[config.mk]
export PLATFORM = asap7
export DESIGN_NAME = store_buffer_ctrl
export DESIGN_NICKNAME = d
export VERILOG_FILES = /design/src/rtl/store_pkg.sv /design/src/rtl/store_lane_fmt.sv /design/src/rtl/store_buffer_ctrl.sv
export SDC_FILE = /design/constraint.sdc
export NUM_CORES = 1
export LEC_CHECK = 0
export ABC_AREA = 1
export BUFFER_PORTS_ARGS = -buffer_cell BUFx2_ASAP7_75t_R
export CAP_MARGIN = 5
export CORE_ASPECT_RATIO = 1.4
export CORE_UTILIZATION = 50
export CORNER = BC
export CTS_CLUSTER_DIAMETER = 20
export DETAILED_ROUTE_END_ITERATION = 10
export PLACE_DENSITY = 0.7
export REMOVE_ABC_BUFFERS = 1
export SYNTH_ARGS = -nofsm -noshare
export SYNTH_HDL_FRONTEND = slang
export SYNTH_SLANG_ARGS = --single-unit
[constraint.sdc]
# times in ps, capacitances in fF
create_clock -name clk -period 320 [get_ports clk]
set_input_delay 32 -clock clk [delete_from_list [all_inputs] [get_ports clk]]
set_output_delay 32 -clock clk [all_outputs]
set_load 2 [all_outputs]
[src/rtl/store_pkg.sv]
// store_pkg: shared store encodings, buffer entry layout and controller states
package store_pkg;
  localparam int SB_AW = 32;
  localparam logic [1:0] ST_SB = 2'b00;
  localparam logic [1:0] ST_SH = 2'b01;
  localparam logic [1:0] ST_SW = 2'b10;
  typedef struct packed {
    logic [SB_AW-1:0] addr;
    logic [31:0]      wdata;
    logic [3:0]       wstrb;
  } sb_entry_t;
  typedef enum logic {S_IDLE, S_ISSUE} state_t;
endpackage

[src/rtl/store_lane_fmt.sv]
// store_lane_fmt: lane-replicates store data, builds byte strobes, flags misalignment
module store_lane_fmt
  import store_pkg::*;
(
  input  logic [1:0]  ctrl,
  input  logic [1:0]  a,
  input  logic [31:0] d,
  output logic [31:0] wdata,
  output logic [3:0]  wstrb,
  output logic        misalign
);
  // byte and half accesses replicate data across lanes; 11 behaves as a word
  always_comb begin
    misalign = (ctrl == ST_SB) ? 1'b0 : (ctrl == ST_SH) ? a[0] : |a;
    wdata    = (ctrl == ST_SB) ? {4{d[7:0]}} : (ctrl == ST_SH) ? {2{d[15:0]}} : d;
    wstrb    = (ctrl == ST_SB) ? 4'b0001 << a : (ctrl == ST_SH) ? 4'b0011 << {a[1], 1'b0} : 4'b1111;
  end
endmodule

[src/rtl/store_buffer_ctrl.sv]
// store_buffer_ctrl: posted-write FIFO draining formatted stores to memory over req/ack
module store_buffer_ctrl
  import store_pkg::*;
#(
  parameter int DEPTH = 4,
  parameter int AW    = SB_AW
) (
  input  logic          clk,
  input  logic          rst,
  input  logic          st_valid,
  output logic          st_ready,
  input  logic [AW-1:0] st_addr,
  input  logic [31:0]   st_data,
  input  logic [1:0]    st_ctrl,
  output logic          st_misalign,
  input  logic [AW-1:0] ld_addr,
  output logic          ld_hazard,
  output logic          mem_req,
  output logic [AW-1:0] mem_addr,
  output logic [31:0]   mem_wdata,
  output logic [3:0]    mem_wstrb,
  input  logic          mem_ack,
  output logic          sb_empty
);
  localparam int PW = $clog2(DEPTH);
  localparam int CW = PW + 1;
  sb_entry_t        fifo_q [DEPTH];
  sb_entry_t        fifo_d [DEPTH];
  sb_entry_t        out_q, out_d, new_e, nxt_e;
  logic [PW-1:0]    wr_ptr_q, wr_ptr_d, rd_ptr_q, rd_ptr_d, off;
  logic [CW-1:0]    count_q, count_d;
  state_t           state_q, state_d;
  logic             req_q, req_d, mis_q, mis_d, push, pop, fmt_mis;
  logic [31:0]      fmt_wdata;
  logic [3:0]       fmt_wstrb;
  logic [AW-1:0]    haddr;

  store_lane_fmt u_fmt (
    .ctrl    (st_ctrl),
    .a       (st_addr[1:0]),
    .d       (st_data),
    .wdata   (fmt_wdata),
    .wstrb   (fmt_wstrb),
    .misalign(fmt_mis)
  );

  assign st_ready    = count_q != CW'(DEPTH);
  assign st_misalign = mis_q;
  assign mem_req     = req_q;
  assign mem_addr    = AW'(out_q.addr);
  assign mem_wdata   = out_q.wdata;
  assign mem_wstrb   = out_q.wstrb;
  assign sb_empty    = (count_q == '0) && !req_q;

  // enqueue/dequeue bookkeeping and issue FSM; an ack with a successor reloads the head
  // the same edge, forwarding a store pushed this cycle when it is the only successor
  always_comb begin
    new_e    = '{addr: SB_AW'({st_addr[AW-1:2], 2'b00}), wdata: fmt_wdata, wstrb: fmt_wstrb};
    push     = st_valid && st_ready && !fmt_mis;
    pop      = (state_q == S_ISSUE) && mem_ack;
    mis_d    = st_valid && st_ready && fmt_mis;
    fifo_d   = fifo_q;
    if (push) fifo_d[wr_ptr_q] = new_e;
    wr_ptr_d = wr_ptr_q + PW'(push);
    rd_ptr_d = rd_ptr_q + PW'(pop);
    count_d  = count_q + CW'(push) - CW'(pop);
    nxt_e    = (count_q > CW'(1)) ? fifo_q[rd_ptr_q + PW'(1)] : new_e;
    state_d  = state_q;
    req_d    = req_q;
    out_d    = out_q;
    if (state_q == S_IDLE && count_q != '0) begin
      state_d = S_ISSUE;
      req_d   = 1'b1;
      out_d   = fifo_q[rd_ptr_q];
    end else if (pop) begin
      state_d = (count_q > CW'(1) || push) ? S_ISSUE : S_IDLE;
      req_d   = count_q > CW'(1) || push;
      out_d   = (count_q > CW'(1) || push) ? nxt_e : out_q;
    end
  end

  // word-address match against every occupied slot, head included
  always_comb begin
    ld_hazard = 1'b0;
    off       = '0;
    haddr     = '0;
    for (int i = 0; i < DEPTH; i++) begin
      off   = PW'(i) - rd_ptr_q;
      haddr = AW'(fifo_q[i].addr);
      if ({1'b0, off} < count_q && (haddr | AW'(ld_addr[1:0])) == ld_addr) ld_hazard = 1'b1;
    end
  end

  // state registers; reset discards every entry and drops any outstanding request
  always_ff @(posedge clk) begin
    if (rst) begin
      fifo_q   <= '{default: '0};
      out_q    <= '0;
      wr_ptr_q <= '0;
      rd_ptr_q <= '0;
      count_q  <= '0;
      state_q  <= S_IDLE;
      req_q    <= 1'b0;
      mis_q    <= 1'b0;
    end else begin
      fifo_q   <= fifo_d;
      out_q    <= out_d;
      wr_ptr_q <= wr_ptr_d;
      rd_ptr_q <= rd_ptr_d;
      count_q  <= count_d;
      state_q  <= state_d;
      req_q    <= req_d;
      mis_q    <= mis_d;
    end
  end
endmodule
Word level (Yosys, flattened, before mapping)
Index checks and enable logic that the tools add are counted.
{ "word_totals": {"out_inout_bits": 73, "regBits": 350, "input_bits": 102, "wordCells": 104} }
{ "op_classes": {"addsub": 9, "n_shift": 2, "n_eq_ne": 6, "magnitude_cmp": 9, "bitwise": 8, "reduce_logical": 21, "muxes": 28} }
{ "op_table": {"columns": ["cell", "n"], "rows": [
  ["$mux W68", 9],
  ["$bmux W68 S2", 2],
  ["$bwmux W272", 1],
  ["$demux W68 S2", 1],
  ["$eq A32 B32 Y1", 4],
  ["$or A32 B2 Y32", 4],
  ["$mux W32", 2],
  ["$lt A2 B3 Y1", 4],
  ["$logic_and A1 B1 Y1", 11],
  ["$mux W1", 11],
  ["$ge A3 B3 Y1 const B", 3],
  ["$not A2 Y3", 3],
  ["$mux W4", 2],
  ["$add A2 B1 Y2", 2],
  ["$reduce_bool A2 Y1", 2],
  ["$shl A1 B2 Y4 const A", 1],
  ["$shl A2 B2 Y4 const A", 1],
  ["$sub A1 B2 Y2 const A", 2],
  ["$sub A2 B2 Y2 const A", 2],
  ["$add A3 B1 Y3", 1],
  ["$gt A3 B1 Y1 const B", 1],
  ["$logic_not A3 Y1", 1],
  ["$lt A3 B1 Y1 const B", 1],
  ["$ne A3 B3 Y1 const B", 1],
  ["10 further kinds", 11]
]} }

Logic depth before layout (Yosys ltp)
Gate-level depths: netlist of run 1.
{ "logic_depth": {"word_depth": 9, "mapped_depth": 11, "ltp_nobuf": 10} }

Cells and area by module
Synthesis of run 1 repeated with hierarchy kept, for this count alone.
{ "hier_totals": {"hier_cells": 2531, "hier_area_um2": 314.082} }
{ "by_module_without_submodules": {"columns": ["mod", "instances", "cells_per_inst", "area_per_inst_um2", "seq_area_each_um2"], "rows": [
  ["store_buffer_ctrl", 1, 2438, 305.874, 98.852],
  ["store_lane_fmt", 1, 93, 8.209, 0.000]
]} }

Worst setup path before layout of run 1
Ideal clock, no wire load.
{ "synth_timing": {"path_type": "register to register", "from": "register count_q[1]", "to": "register count_q[2]", "stages_incl_launch_ff": 12, "path_slack_ps": 73.7, "required_time_ps": 304.9, "synth_period_minus_slack_ps": 246.3, "path_buffers": 1, "arrival_ps": 231.2, "setup_ps": 15.1, "path_cell_list": "DFFHQNx1 -> BUFx4f -> AND2x4 -> NAND2x2 -> AND2x4 -> NAND2x2 -> XNOR2x2 -> AND2x2 -> FAx1 -> NAND2x1 -> AND2x2 -> OA21x2"} }
{ "synth_between": {"elab_chain_cells": 5} }
{ "synth_rtl": {"columns": ["element", "line", "text"], "rows": [
  ["start: declaration", "store_buffer_ctrl.sv:31", "logic [CW-1:0] count_q, count_d;"],
  ["start signal: assignment", "store_buffer_ctrl.sv:110", "count_q <= count_d;"],
  ["$ne A3 B3 Y1", "store_buffer_ctrl.sv:47", "assign st_ready = count_q != CW'(DEPTH);"],
  ["via st_ready", "store_buffer_ctrl.sv:11", "output logic st_ready,"],
  ["$logic_and A1 B1 Y1 (2 in series)", "store_buffer_ctrl.sv:59", "push = st_valid && st_ready && !fmt_mis;"],
  ["$add A3 B1 Y3", "store_buffer_ctrl.sv:66", "count_d = count_q + CW'(push) - CW'(pop);"],
  ["$sub A3 B1 Y3", "store_buffer_ctrl.sv:66", null]
]} }
The timed path passes the listed nets, and every way through them passes these cells.
A chain may end at the register's enable or synchronous reset.

Worst setup path after layout of run 1
{ "layout_timing": {"from": "register rd_ptr_q[1]", "to": "output port ld_hazard"} }
{ "layout_between": {"elab_chain_cells": 7, "elab_cells_between_ends": 16, "classes_between": "add/sub: 4; order compare: 4; mux: 4; reduce/logical: 4"} }
{ "layout_rtl": {"columns": ["element", "line", "text"], "rows": [
  ["start: declaration", "store_buffer_ctrl.sv:30", "logic [PW-1:0] wr_ptr_q, wr_ptr_d, rd_ptr_q, rd_ptr_d, off;"],
  ["start signal: assignment", "store_buffer_ctrl.sv:109", "rd_ptr_q <= rd_ptr_d;"],
  ["$sub A1 B2 Y2", "store_buffer_ctrl.sv:88", "off = PW'(i) - rd_ptr_q;"],
  ["$lt A2 B3 Y1", "store_buffer_ctrl.sv:90", "if ({1'b0, off} < count_q && (haddr | AW'(ld_addr[1:0])) == ld_addr) ld_hazard = 1'b1;"],
  ["$logic_and A1 B1 Y1", "store_buffer_ctrl.sv:90", null],
  ["$mux W1 (3 in series)", "store_buffer_ctrl.sv:90", null],
  ["$mux W1 *", "store_buffer_ctrl.sv:90", null],
  ["end: declaration", "store_buffer_ctrl.sv:17", "output logic ld_hazard,"]
]} }
Every way passes the cells marked *; elsewhere a longest branch is shown, timed or not.

==> results of run 1 <==
[layout make-up]
cell class / instances / area, sq um
Inverter: 252 / 11.1
Timing Repair Buffer: 317 / 26.9
Fill cell: 3231 / 285
Tie cell: 2 / 0.0875
Tap cell: 218 / 6.36
Clock buffer: 30 / 7.48
Multi-Input combinational cell: 1772 / 186
Sequential cell: 339 / 98.9
Clock inverter: 3 / 0.554
[power groups by stage]
stage	registers [mW]	logic [mW]	clock network [mW]
final	2.23	2.45	1.24
after global routing	2.24	2.55	1.29
after CTS	2.23	2.45	1.25
after detailed placement	2.29	2.42	0
after global placement	2.28	2.40	0
after floorplan	2.31	1.90	0
[critical path, cell delays in order (launching register included)]
cell                  delay, ps
DFFHQNx2_ASAP7_75t_R         53
BUFx4f_ASAP7_75t_R           32
NOR2x1_ASAP7_75t_R           26
AOI21x1_ASAP7_75t_R          14
OAI21x1_ASAP7_75t_R          11
NAND3x1_ASAP7_75t_R          19
NOR2x1_ASAP7_75t_R           11
NOR2x1_ASAP7_75t_R            9
NAND2x1_ASAP7_75t_R           9
BUFx2_ASAP7_75t_R            16
[synthesized netlist by cell type, types with 3 or more instances]
| library cell | n |
|---|---|
| AO21x1_ASAP7_75t_R | 394 |
| AND4x1_ASAP7_75t_R | 7 |
| NOR3x1_ASAP7_75t_R | 5 |
| NAND2x2_ASAP7_75t_R | 7 |
| AOI211x1_ASAP7_75t_R | 12 |
| XOR2x2_ASAP7_75t_R | 19 |
| NOR2x1_ASAP7_75t_R | 153 |
| AO22x1_ASAP7_75t_R | 118 |
| OA21x2_ASAP7_75t_R | 300 |
| AND3x1_ASAP7_75t_R | 60 |
| AOI21x1_ASAP7_75t_R | 337 |
| OR2x2_ASAP7_75t_R | 6 |
| XNOR2x2_ASAP7_75t_R | 59 |
| OAI21x1_ASAP7_75t_R | 76 |
| INVx1_ASAP7_75t_R | 249 |
| BUFx4f_ASAP7_75t_R | 10 |
| BUFx2_ASAP7_75t_R | 189 |
| NAND2x1_ASAP7_75t_R | 159 |
| BUFx3_ASAP7_75t_R | 31 |
| DFFHQNx1_ASAP7_75t_R | 339 |
| AND2x2_ASAP7_75t_R | 21 |
| AOI22x1_ASAP7_75t_R | 16 |
| INVx2_ASAP7_75t_R | 3 |
| NAND3x1_ASAP7_75t_R | 3 |
| OAI22x1_ASAP7_75t_R | 11 |
[flip-flops by register name (all words and copies together), names as in the netlist]
signal / count
fifo_q: 234
mem_wdata: 32
haddr: 30
mem_addr: 30
mem_wstrb: 4
count_q: 3
rd_ptr_q: 2
wr_ptr_q: 2
st_misalign: 1
state_q: 1
[through the flow]
step	utilization, %	hold WS (ps)	setup WS [ps]
after floorplan	-	27.2	-902
after global placement	51.9	36.0	48.0
after detailed placement	51.9	36.7	45.5
after CTS	54.2	0.140	5.30
after global routing	54.2	0.364	2.14
final	54.2	3.29	16.8
[cell families (layout without fill, tap and decap cells)]
logic type,after synthesis,after routing
AO/OA/AOI/OAI,1266,1266
buffers and inverters,486,602
AND/OR/NAND/NOR,427,427
flip-flops,339,339
XOR/XNOR,78,78
adder cells (fa/ha/maj),1,1
other,1,2
[worst min path at each step]
stage	slack, ps	endpoint	depth (start not counted)
2_1_floorplan	27	count_q[1]$_SDFF_PP0_	1
6_report	3	fifo_q[168]$_SDFFE_PP0P_	4
3_3_place_gp	36	fifo_q[231]$_SDFFE_PP0P_	1
4_1_cts	0.1	fifo_q[168]$_SDFFE_PP0P_	4
5_1_grt	0.4	fifo_q[154]$_SDFFE_PP0P_	3
3_5_place_dp	37	fifo_q[231]$_SDFFE_PP0P_	1
[metal layers]
layer  part of all wire, %  track usage, %
M2                      34            28.2
M3                      53            28.8
M4                      10            1.69
M5                     2.8            2.50
M6                       0               0
M7                       0               0
[what timing repair did]
action / CTS / global route
setup endpoints to repair: 0 / 1
hold buffers: 87 / 0
setup buffers: 0 / 0
hold endpoints to repair: 186 / 0
resized for setup: 0 / 3
==> impl_results.html, run 1 <==
<table>
<tr><th>Metric</th><th>Value</th></tr>
<tr><th colspan="2">Power and ir drop</th></tr>
<tr><td>Power share of the sequential group</td><td>37.7%</td></tr>
<tr><td>Proportion of total power due to net switching</td><td>37.3%</td></tr>
<tr><td>Total internal power</td><td>3.71 mW</td></tr>
<tr><td>Comb power frac</td><td>41.4%</td></tr>
<tr><td>Leakage dissipation</td><td>216 nW</td></tr>
<tr><td>Power, Total</td><td>5.91 mW</td></tr>
<tr><td>Peak supply drop</td><td>9.15 mV</td></tr>
<tr><td>Power per standard cell area</td><td>17500 mW/mm^2</td></tr>
<tr><td>Clock network fraction of total power</td><td>20.9%</td></tr>
<tr><td>Net Switching</td><td>2.21 mW</td></tr>
<tr><th colspan="2">GRT</th></tr>
<tr><td>Total grt overflow</td><td>0</td></tr>
<tr><td>First-pass GRT wire length</td><td>12.0 mm</td></tr>
<tr><td>Overall track demand over capacity in global routing</td><td>12.8%</td></tr>
<tr><td>Largest net degree at the start of global routing</td><td>108</td></tr>
<tr><td>Number of global-route vias before repair</td><td>21704</td></tr>
<tr><th colspan="2">STA</th></tr>
<tr><td>Final sum of negative setup slack</td><td>0 ps</td></tr>
<tr><td>Max Fclk</td><td>3300 MHz</td></tr>
<tr><td>Skew final</td><td>6.61 ps</td></tr>
<tr><td>Clock period minus final worst setup slack</td><td>303 ps</td></tr>
<tr><td>Final hold violation count</td><td>0</td></tr>
<tr><td>Final number of max-transition violations</td><td>0</td></tr>
<tr><td>Normalized max-slew margin</td><td>29.1%</td></tr>
<tr><td>Tcrit/Tclk final</td><td>94.8%</td></tr>
<tr><td>RSZ-0062 raised after global routing</td><td>no</td></tr>
<tr><td>Final setup violating endpoints</td><td>0</td></tr>
<tr><td>Least-Margin Pin Slew</td><td>227 ps</td></tr>
<tr><th colspan="2">CTS</th></tr>
<tr><td>Library cell used as clock root buffer</td><td>BUFx8_ASAP7_75t_R</td></tr>
<tr><td>Clock tree from TritonCTS</td><td>built</td></tr>
<tr><td>Maximum level of the CTS H-tree</td><td>1</td></tr>
<tr><td>CTS Buf Count</td><td>19</td></tr>
<tr><td>Largest buffer count on any clock path</td><td>3</td></tr>
<tr><td>Clock insertion delay at the later pin of the skew report</td><td>68 ps</td></tr>
<tr><td>Clock transition at the registers of the reported paths</td><td>16 ps</td></tr>
<tr><td>Number of sinks handled by clock tree synthesis</td><td>339</td></tr>
<tr><th colspan="2">Placement</th></tr>
<tr><td>Cell Area, Placed</td><td>323 sq um</td></tr>
<tr><td>DP Cell Count</td><td>2813</td></tr>
<tr><td>HPWL after detailed placement</td><td>5.18 mm</td></tr>
<tr><td>Gpl congestion</td><td>0.565</td></tr>
<tr><td>Port-buffer cells</td><td>170</td></tr>
<tr><th colspan="2">Worst setup path</th></tr>
<tr><td>Beginning of the critical path</td><td>rd_ptr_q[1]$_SDFF_PP0_</td></tr>
<tr><td>Arrival time of data at the critical path endpoint</td><td>271 ps</td></tr>
<tr><td>Maximum fanout encountered on the critical timing path</td><td>39</td></tr>
<tr><td>Terminus of the critical flop-to-flop path</td><td>fifo_q[90]$_SDFFE_PP0P_</td></tr>
<tr><td>Worst setup path end</td><td>ld_hazard</td></tr>
<tr><td>Worst-case reg-to-reg path depth</td><td>8</td></tr>
<tr><td>Slack of the worst reg-to-reg path</td><td>32 ps</td></tr>
<tr><td>Startpoint of the worst register-to-register path</td><td>count_q[1]$_SDFF_PP0_</td></tr>
<tr><td>Type of element capturing the critical path</td><td>primary output</td></tr>
<tr><td>Type of origin of the critical path</td><td>register</td></tr>
<tr><td>Worst Path Required</td><td>288 ps</td></tr>
<tr><td>Kind of critical path</td><td>reg -&gt; out</td></tr>
<tr><th colspan="2">Layout</th></tr>
<tr><td>Commonest cells after routing, fill and taps aside</td><td>AO21x1_ASAP7_75t_R, AOI21x1_ASAP7_75t_R, DFFHQNx1_ASAP7_75t_R</td></tr>
<tr><td>Share of layout cells above drive strength 1</td><td>28.6%</td></tr>
<tr><td>Antenna Cells</td><td>0</td></tr>
<tr><td>Filler-free cell count of the finished design</td><td>2933</td></tr>
<tr><td>Synth-to-layout area growth</td><td>7.40%</td></tr>
<tr><td>Most common cell after layout, fill and taps aside</td><td>AO21x1_ASAP7_75t_R</td></tr>
<tr><td>Post-route cell area</td><td>338 sq um</td></tr>
<tr><td>Nets</td><td>2806</td></tr>
<tr><th colspan="2">Floorplan</th></tr>
<tr><td>Initial cell density of the core</td><td>50.5%</td></tr>
<tr><td>Height of the die</td><td>31.7 um</td></tr>
<tr><td>Chip width</td><td>23.2 um</td></tr>
<tr><td>Placement Rows</td><td>109</td></tr>
<tr><td>Die Footprint</td><td>735 sq um</td></tr>
<tr><td>Placeable Area</td><td>623 sq um</td></tr>
<tr><td>Count of pins on the block boundary</td><td>175</td></tr>
<tr><th colspan="2">Synth</th></tr>
<tr><td>Sequential fraction of the synthesis area</td><td>31.4%</td></tr>
<tr><td>Post-synthesis register bit count</td><td>339</td></tr>
<tr><td>Post-Synthesis Cell Area</td><td>315 sq um</td></tr>
<tr><td>Dominant register cell in the synthesized netlist</td><td>DFFHQNx1_ASAP7_75t_R</td></tr>
<tr><td>Async set or reset register ratio after synthesis</td><td>0%</td></tr>
<tr><td>Top cells by area in the synthesized netlist</td><td>DFFHQNx1_ASAP7_75t_R, AOI21x1_ASAP7_75t_R, AO21x1_ASAP7_75t_R</td></tr>
<tr><td>Post-synthesis cell count</td><td>2598</td></tr>
<tr><td>Area fraction of the dominant cell type after synthesis</td><td>31.4%</td></tr>
<tr><td>Post-synthesis average cell area</td><td>0.121 sq um</td></tr>
<tr><td>Area leader, netlist</td><td>DFFHQNx1_ASAP7_75t_R</td></tr>
<tr><td>Xor and xnor fraction of the mapped netlist area</td><td>3.98%</td></tr>
<tr><td>Number of distinct library cell variants in the gate-level netlist after synthesis</td><td>34</td></tr>
<tr><td>Main combinational cell family by area after synthesis</td><td>compound AO/OA/AOI/OAI gates</td></tr>
<tr><td>Post-synthesis compound-gate area fraction</td><td>42.9%</td></tr>
<tr><td>Post-synthesis share of cell area spent on and, or, nand and nor gates</td><td>12.3%</td></tr>
<tr><td>Adder-cell share of the synthesized area</td><td>0.0649%</td></tr>
<tr><td>Yosys warning count</td><td>1</td></tr>
<tr><th colspan="2">Routing</th></tr>
<tr><td>DR WL M3</td><td>4.19 mm</td></tr>
<tr><td>Via-to-Cell Ratio</td><td>8.11</td></tr>
<tr><td>Post-DR wirelength/cell</td><td>2.70 um</td></tr>
<tr><td>Wirelength, routed</td><td>7.93 mm</td></tr>
<tr><td>Post-detailed-route DRC marker count</td><td>0</td></tr>
<tr><td>Via count of the routed design</td><td>23790</td></tr>
<tr><td>Number of antenna-violating nets in the routed design</td><td>0</td></tr>
<tr><td>Iteration-0 DRC Markers</td><td>294</td></tr>
<tr><td>Detail Route M4 WL</td><td>806 um</td></tr>
<tr><td>Routed length on M2</td><td>2.70 mm</td></tr>
<tr><td>Number of detailed-routing iterations run before antenna repair</td><td>4</td></tr>
<tr><th colspan="2">Hold path</th></tr>
<tr><td>Path class of the lowest-slack min-delay path</td><td>in -&gt; reg</td></tr>
<tr><td>Launch instance of the worst min-delay path</td><td>st_data[28]</td></tr>
<tr><th colspan="2">Job</th></tr>
<tr><td>Count of max-cap constraint violations</td><td>0</td></tr>
<tr><th colspan="2">Status</th></tr>
<tr><td>Outcome</td><td>finished clean</td></tr>
</table>
Power figures use the tool's default switching activity.
==> run 2: changes to the inputs <==
--- a/config.mk
+++ b/config.mk
@@ -13,6 +13,7 @@
 export CORNER = BC
 export CTS_CLUSTER_DIAMETER = 20
 export DETAILED_ROUTE_END_ITERATION = 10
+export MAX_ROUTING_LAYER = M5
 export PLACE_DENSITY = 0.7
 export REMOVE_ABC_BUFFERS = 1
 export SYNTH_ARGS = -nofsm -noshare
==> impl_results.html, run 2 (synthesized netlist as in run 1, its figures left out) <==
<table>
<tr><th>Metric</th><th>Value</th></tr>
<tr><th colspan="2">STA</th></tr>
<tr><td>Final setup violating endpoints</td><td>0 (unchanged)</td></tr>
<tr><td>Least-Margin Pin Slew</td><td>219 ps (was 227 ps)</td></tr>
<tr><td>Clock period minus final worst setup slack</td><td>304 ps (was 303 ps)</td></tr>
<tr><td>Final number of max-transition violations</td><td>0 (unchanged)</td></tr>
<tr><td>Final sum of negative setup slack</td><td>0 ps (unchanged)</td></tr>
<tr><td>Skew final</td><td>8.51 ps (was 6.61 ps)</td></tr>
<tr><td>Max Fclk</td><td>3290 MHz (was 3300 MHz)</td></tr>
<tr><td>Hold_ws</td><td>1.62 ps (was 3.29 ps)</td></tr>
<tr><td>Final hold violation count</td><td>0 (unchanged)</td></tr>
<tr><td>Normalized max-slew margin</td><td>31.6% (was 29.1%)</td></tr>
<tr><td>RSZ-0062 raised after global routing</td><td>no (unchanged)</td></tr>
<tr><td>Tcrit/Tclk final</td><td>95.0% (was 94.8%)</td></tr>
<tr><th colspan="2">Routing</th></tr>
<tr><td>Iteration-0 DRC Markers</td><td>340 (was 294)</td></tr>
<tr><td>Number of detailed-routing iterations run before antenna repair</td><td>4 (unchanged)</td></tr>
<tr><td>Post-detailed-route DRC marker count</td><td>0 (unchanged)</td></tr>
<tr><td>Via-to-Cell Ratio</td><td>8.10 (was 8.11)</td></tr>
<tr><td>Via count of the routed design</td><td>23800 (was 23790)</td></tr>
<tr><td>Post-DR wirelength/cell</td><td>2.71 um (was 2.70 um)</td></tr>
<tr><td>Wirelength, routed</td><td>7.96 mm (was 7.93 mm)</td></tr>
<tr><td>Number of antenna-violating nets in the routed design</td><td>0 (unchanged)</td></tr>
<tr><th colspan="2">CTS</th></tr>
<tr><td>Library cell used as clock root buffer</td><td>BUFx8_ASAP7_75t_R (unchanged)</td></tr>
<tr><td>Clock insertion delay at the later pin of the skew report</td><td>73 ps (was 68 ps)</td></tr>
<tr><td>Clock transition at the registers of the reported paths</td><td>21 ps (was 16 ps)</td></tr>
<tr><td>Number of sinks handled by clock tree synthesis</td><td>339 (unchanged)</td></tr>
<tr><td>Maximum level of the CTS H-tree</td><td>1 (unchanged)</td></tr>
<tr><td>CTS Buf Count</td><td>19 (unchanged)</td></tr>
<tr><td>Clock tree from TritonCTS</td><td>built (unchanged)</td></tr>
<tr><td>Largest buffer count on any clock path</td><td>3 (unchanged)</td></tr>
<tr><th colspan="2">Power and ir drop</th></tr>
<tr><td>Power per standard cell area</td><td>17500 mW/mm^2 (about the same)</td></tr>
<tr><td>Leakage dissipation</td><td>213 nW (was 216 nW)</td></tr>
<tr><td>Peak supply drop</td><td>9.48 mV (was 9.15 mV)</td></tr>
<tr><th colspan="2">Worst setup path</th></tr>
<tr><td>Type of element capturing the critical path</td><td>primary output (unchanged)</td></tr>
<tr><td>Slowest stage cell on the critical path</td><td>DFFHQNx3_ASAP7_75t_R (was DFFHQNx2_ASAP7_75t_R)</td></tr>
<tr><td>Worst-case reg-to-reg path depth</td><td>9 (was 8)</td></tr>
<tr><td>CP most frequent cell</td><td>NAND2x1_ASAP7_75t_R (was NOR2x1_ASAP7_75t_R)</td></tr>
<tr><td>Crit path max-delay family</td><td>simple AND/OR/NAND/NOR gates (unchanged)</td></tr>
<tr><td>Startpoint of the worst register-to-register path</td><td>count_q[1]$_SDFF_PP0_ (unchanged)</td></tr>
<tr><td>Worst Path Required</td><td>288 ps (about the same)</td></tr>
<tr><td>Type of origin of the critical path</td><td>register (unchanged)</td></tr>
<tr><td>Kind of critical path</td><td>reg -&gt; out (unchanged)</td></tr>
<tr><td>Maximum fanout encountered on the critical timing path</td><td>33 (was 39)</td></tr>
<tr><td>Terminus of the critical flop-to-flop path</td><td>mem_addr[15]$_SDFFE_PP0P_ (was fifo_q[90]$_SDFFE_PP0P_)</td></tr>
<tr><td>Worst stage delay on the critical path</td><td>53 ps (about the same)</td></tr>
<tr><td>Arrival time of data at the critical path endpoint</td><td>272 ps (was 271 ps)</td></tr>
<tr><td>Beginning of the critical path</td><td>rd_ptr_q[0]$_SDFF_PP0_ (was rd_ptr_q[1]$_SDFF_PP0_)</td></tr>
<tr><td>Crit path buf inv count</td><td>2 (unchanged)</td></tr>
<tr><td>Series of cell instances along the critical path</td><td>BUFx6f, NOR2x1, NAND2x1, NAND2x1, NAND2x1, NOR2x1, NAND2x1, NOR2x1, AOI21x1, NAND2x1, BUFx2 (was BUFx4f, NOR2x1, AOI21x1, OAI21x1, NAND3x1, NOR2x1, NOR2x1, NAND2x1, BUFx2)</td></tr>
<tr><td>Slack of the worst reg-to-reg path</td><td>34 ps (was 32 ps)</td></tr>
<tr><th colspan="2">Placement</th></tr>
<tr><td>Port-buffer cells</td><td>170 (unchanged)</td></tr>
<tr><td>HPWL after detailed placement</td><td>5.15 mm (was 5.18 mm)</td></tr>
<tr><td>Cell Area, Placed</td><td>322 sq um (was 323 sq um)</td></tr>
<tr><td>Gpl congestion</td><td>0.635 (was 0.565)</td></tr>
<tr><th colspan="2">Floorplan</th></tr>
<tr><td>Die Footprint</td><td>735 sq um (unchanged)</td></tr>
<tr><td>Initial cell density of the core</td><td>50.5% (unchanged)</td></tr>
<tr><td>Placeable Area</td><td>623 sq um (unchanged)</td></tr>
<tr><td>Height of the die</td><td>31.7 um (unchanged)</td></tr>
<tr><td>Count of pins on the block boundary</td><td>175 (unchanged)</td></tr>
<tr><td>Placement Rows</td><td>109 (unchanged)</td></tr>
<tr><td>Chip width</td><td>23.2 um (unchanged)</td></tr>
<tr><th colspan="2">Layout</th></tr>
<tr><td>Largest register FFs</td><td>234 (unchanged)</td></tr>
<tr><td>Post-route cell area</td><td>337 sq um (was 338 sq um)</td></tr>
<tr><td>Antenna Cells</td><td>0 (unchanged)</td></tr>
<tr><td>Nets</td><td>2810 (was 2806)</td></tr>
<tr><td>Storage element area</td><td>98.9 sq um (unchanged)</td></tr>
<tr><td>Commonest cells after routing, fill and taps aside</td><td>AO21x1_ASAP7_75t_R, AOI21x1_ASAP7_75t_R, DFFHQNx1_ASAP7_75t_R (unchanged)</td></tr>
<tr><td>Filler Cells Inserted</td><td>3239 (was 3231)</td></tr>
<tr><td>Share of layout cells above drive strength 1</td><td>28.7% (was 28.6%)</td></tr>
<tr><td>Synth-to-layout area growth</td><td>7.00% (was 7.40%)</td></tr>
<tr><td>Most common cell after layout, fill and taps aside</td><td>AO21x1_ASAP7_75t_R (unchanged)</td></tr>
<tr><td>Multi-input logic area</td><td>186 sq um (unchanged)</td></tr>
<tr><td>Reg with most FFs</td><td>fifo_q (unchanged)</td></tr>
<tr><th colspan="2">GRT</th></tr>
<tr><td>Most used routing layer</td><td>M3 (unchanged)</td></tr>
<tr><td>M4 track demand over resource</td><td>1.82% (was 1.69%)</td></tr>
<tr><td>Largest net degree at the start of global routing</td><td>117 (was 108)</td></tr>
<tr><td>M3 track demand over resource</td><td>28.4% (was 28.8%)</td></tr>
<tr><td>First-pass GRT wire length</td><td>11.9 mm (was 12.0 mm)</td></tr>
<tr><td>Number of global-route vias before repair</td><td>21513 (was 21704)</td></tr>
<tr><td>M2 track utilization from global routing</td><td>28.2% (about the same)</td></tr>
<tr><td>Overall track demand over capacity in global routing</td><td>16.5% (was 12.8%)</td></tr>
<tr><td>Total grt overflow</td><td>0 (unchanged)</td></tr>
<tr><th colspan="2">Hold path</th></tr>
<tr><td>Hold Crit Endpoint</td><td>fifo_q[13]$_SDFFE_PP0P_ (was fifo_q[168]$_SDFFE_PP0P_)</td></tr>
<tr><td>Launch instance of the worst min-delay path</td><td>st_data[9] (was st_data[28])</td></tr>
<tr><td>WHS Path Cells</td><td>3 (was 4)</td></tr>
<tr><td>Path class of the lowest-slack min-delay path</td><td>in -&gt; reg (unchanged)</td></tr>
<tr><th colspan="2">Status</th></tr>
<tr><td>Outcome</td><td>finished clean (unchanged)</td></tr>
<tr><th colspan="2">Job</th></tr>
<tr><td>Count of max-cap constraint violations</td><td>0 (unchanged)</td></tr>
</table>
-- run 2: stage by stage --
step / power, mW / setup WS, ps / cells / utilization (%)
CTS: 5.91 / 0.705 / 2934 / 54.0
global route: 6.06 / 4.59 / 2937 / 54.0
finish: 5.90 / 16.1 / 2937 / 54.0
floorplan: 4.21 / -902 / 2365 / -
detailed placement: 4.71 / 45.8 / 2813 / 51.7
global placement: 4.69 / 48.5 / 2813 / 51.7
-- run 2: worst reg2reg max path, delay by kind of cell, from the launching register on --
family	cells	stage delay [ps]
flip-flops	1	65
AO/OA/AOI/OAI	3	72
buffers and inverters	2	67
AND/OR/NAND/NOR	4	69
-- run 2: worst max-delay path by stage --
stage,to,slack (ps),cells after the start
6_report,ld_hazard,16,11
5_1_grt,ld_hazard,5,11
4_1_cts,ld_hazard,0.7,11
3_5_place_dp,mem_wdata[18]$_SDFFE_PP0P_,46,9
3_3_place_gp,mem_wdata[31]$_SDFFE_PP0P_,49,9
2_1_floorplan,ld_hazard,-902,8
-- run 2: report_power, final --
part | switching [mW] | internal (mW) | total, mW
Sequential | 0.192 | 2.03 | 2.23
Clock | 0.588 | 0.628 | 1.22
Combinational | 1.44 | 1.02 | 2.46
Total | 2.22 | 3.68 | 5.90
-- run 2: metal layers --
layer | routed length (um) | part of all wire [%] | up-vias
M1 | - | - | 9042
M2 | 2770 | 35 | 13209
M3 | 4180 | 52 | 1393
M4 | 789 | 9.9 | 156
M5 | 220 | 2.8 | 0
M6 | 0 | 0 | 0
M7 | 0 | 0 | -
-- run 2: what timing repair did --
| action | in CTS | in global routing |
|---|---|---|
| hold buffers | 88 | 2 |
| endpoints found under the hold margin | 182 | 6 |
| endpoints found under the setup margin | 1 | 1 |
| setup buffers | 0 | 1 |
| resized for setup | 1 | 2 |
-- run 2: area by class of cell --
class / count / share of cell area [%]
clock buffer: 28 / 2.12
timing repair buffer: 321 / 7.77
tap: 218 / 1.89
tie: 2 / 0.0260
clock inverter: 5 / 0.126
multi-input combinational: 1772 / 55.4
inverter: 252 / 3.30
sequential: 339 / 29.4
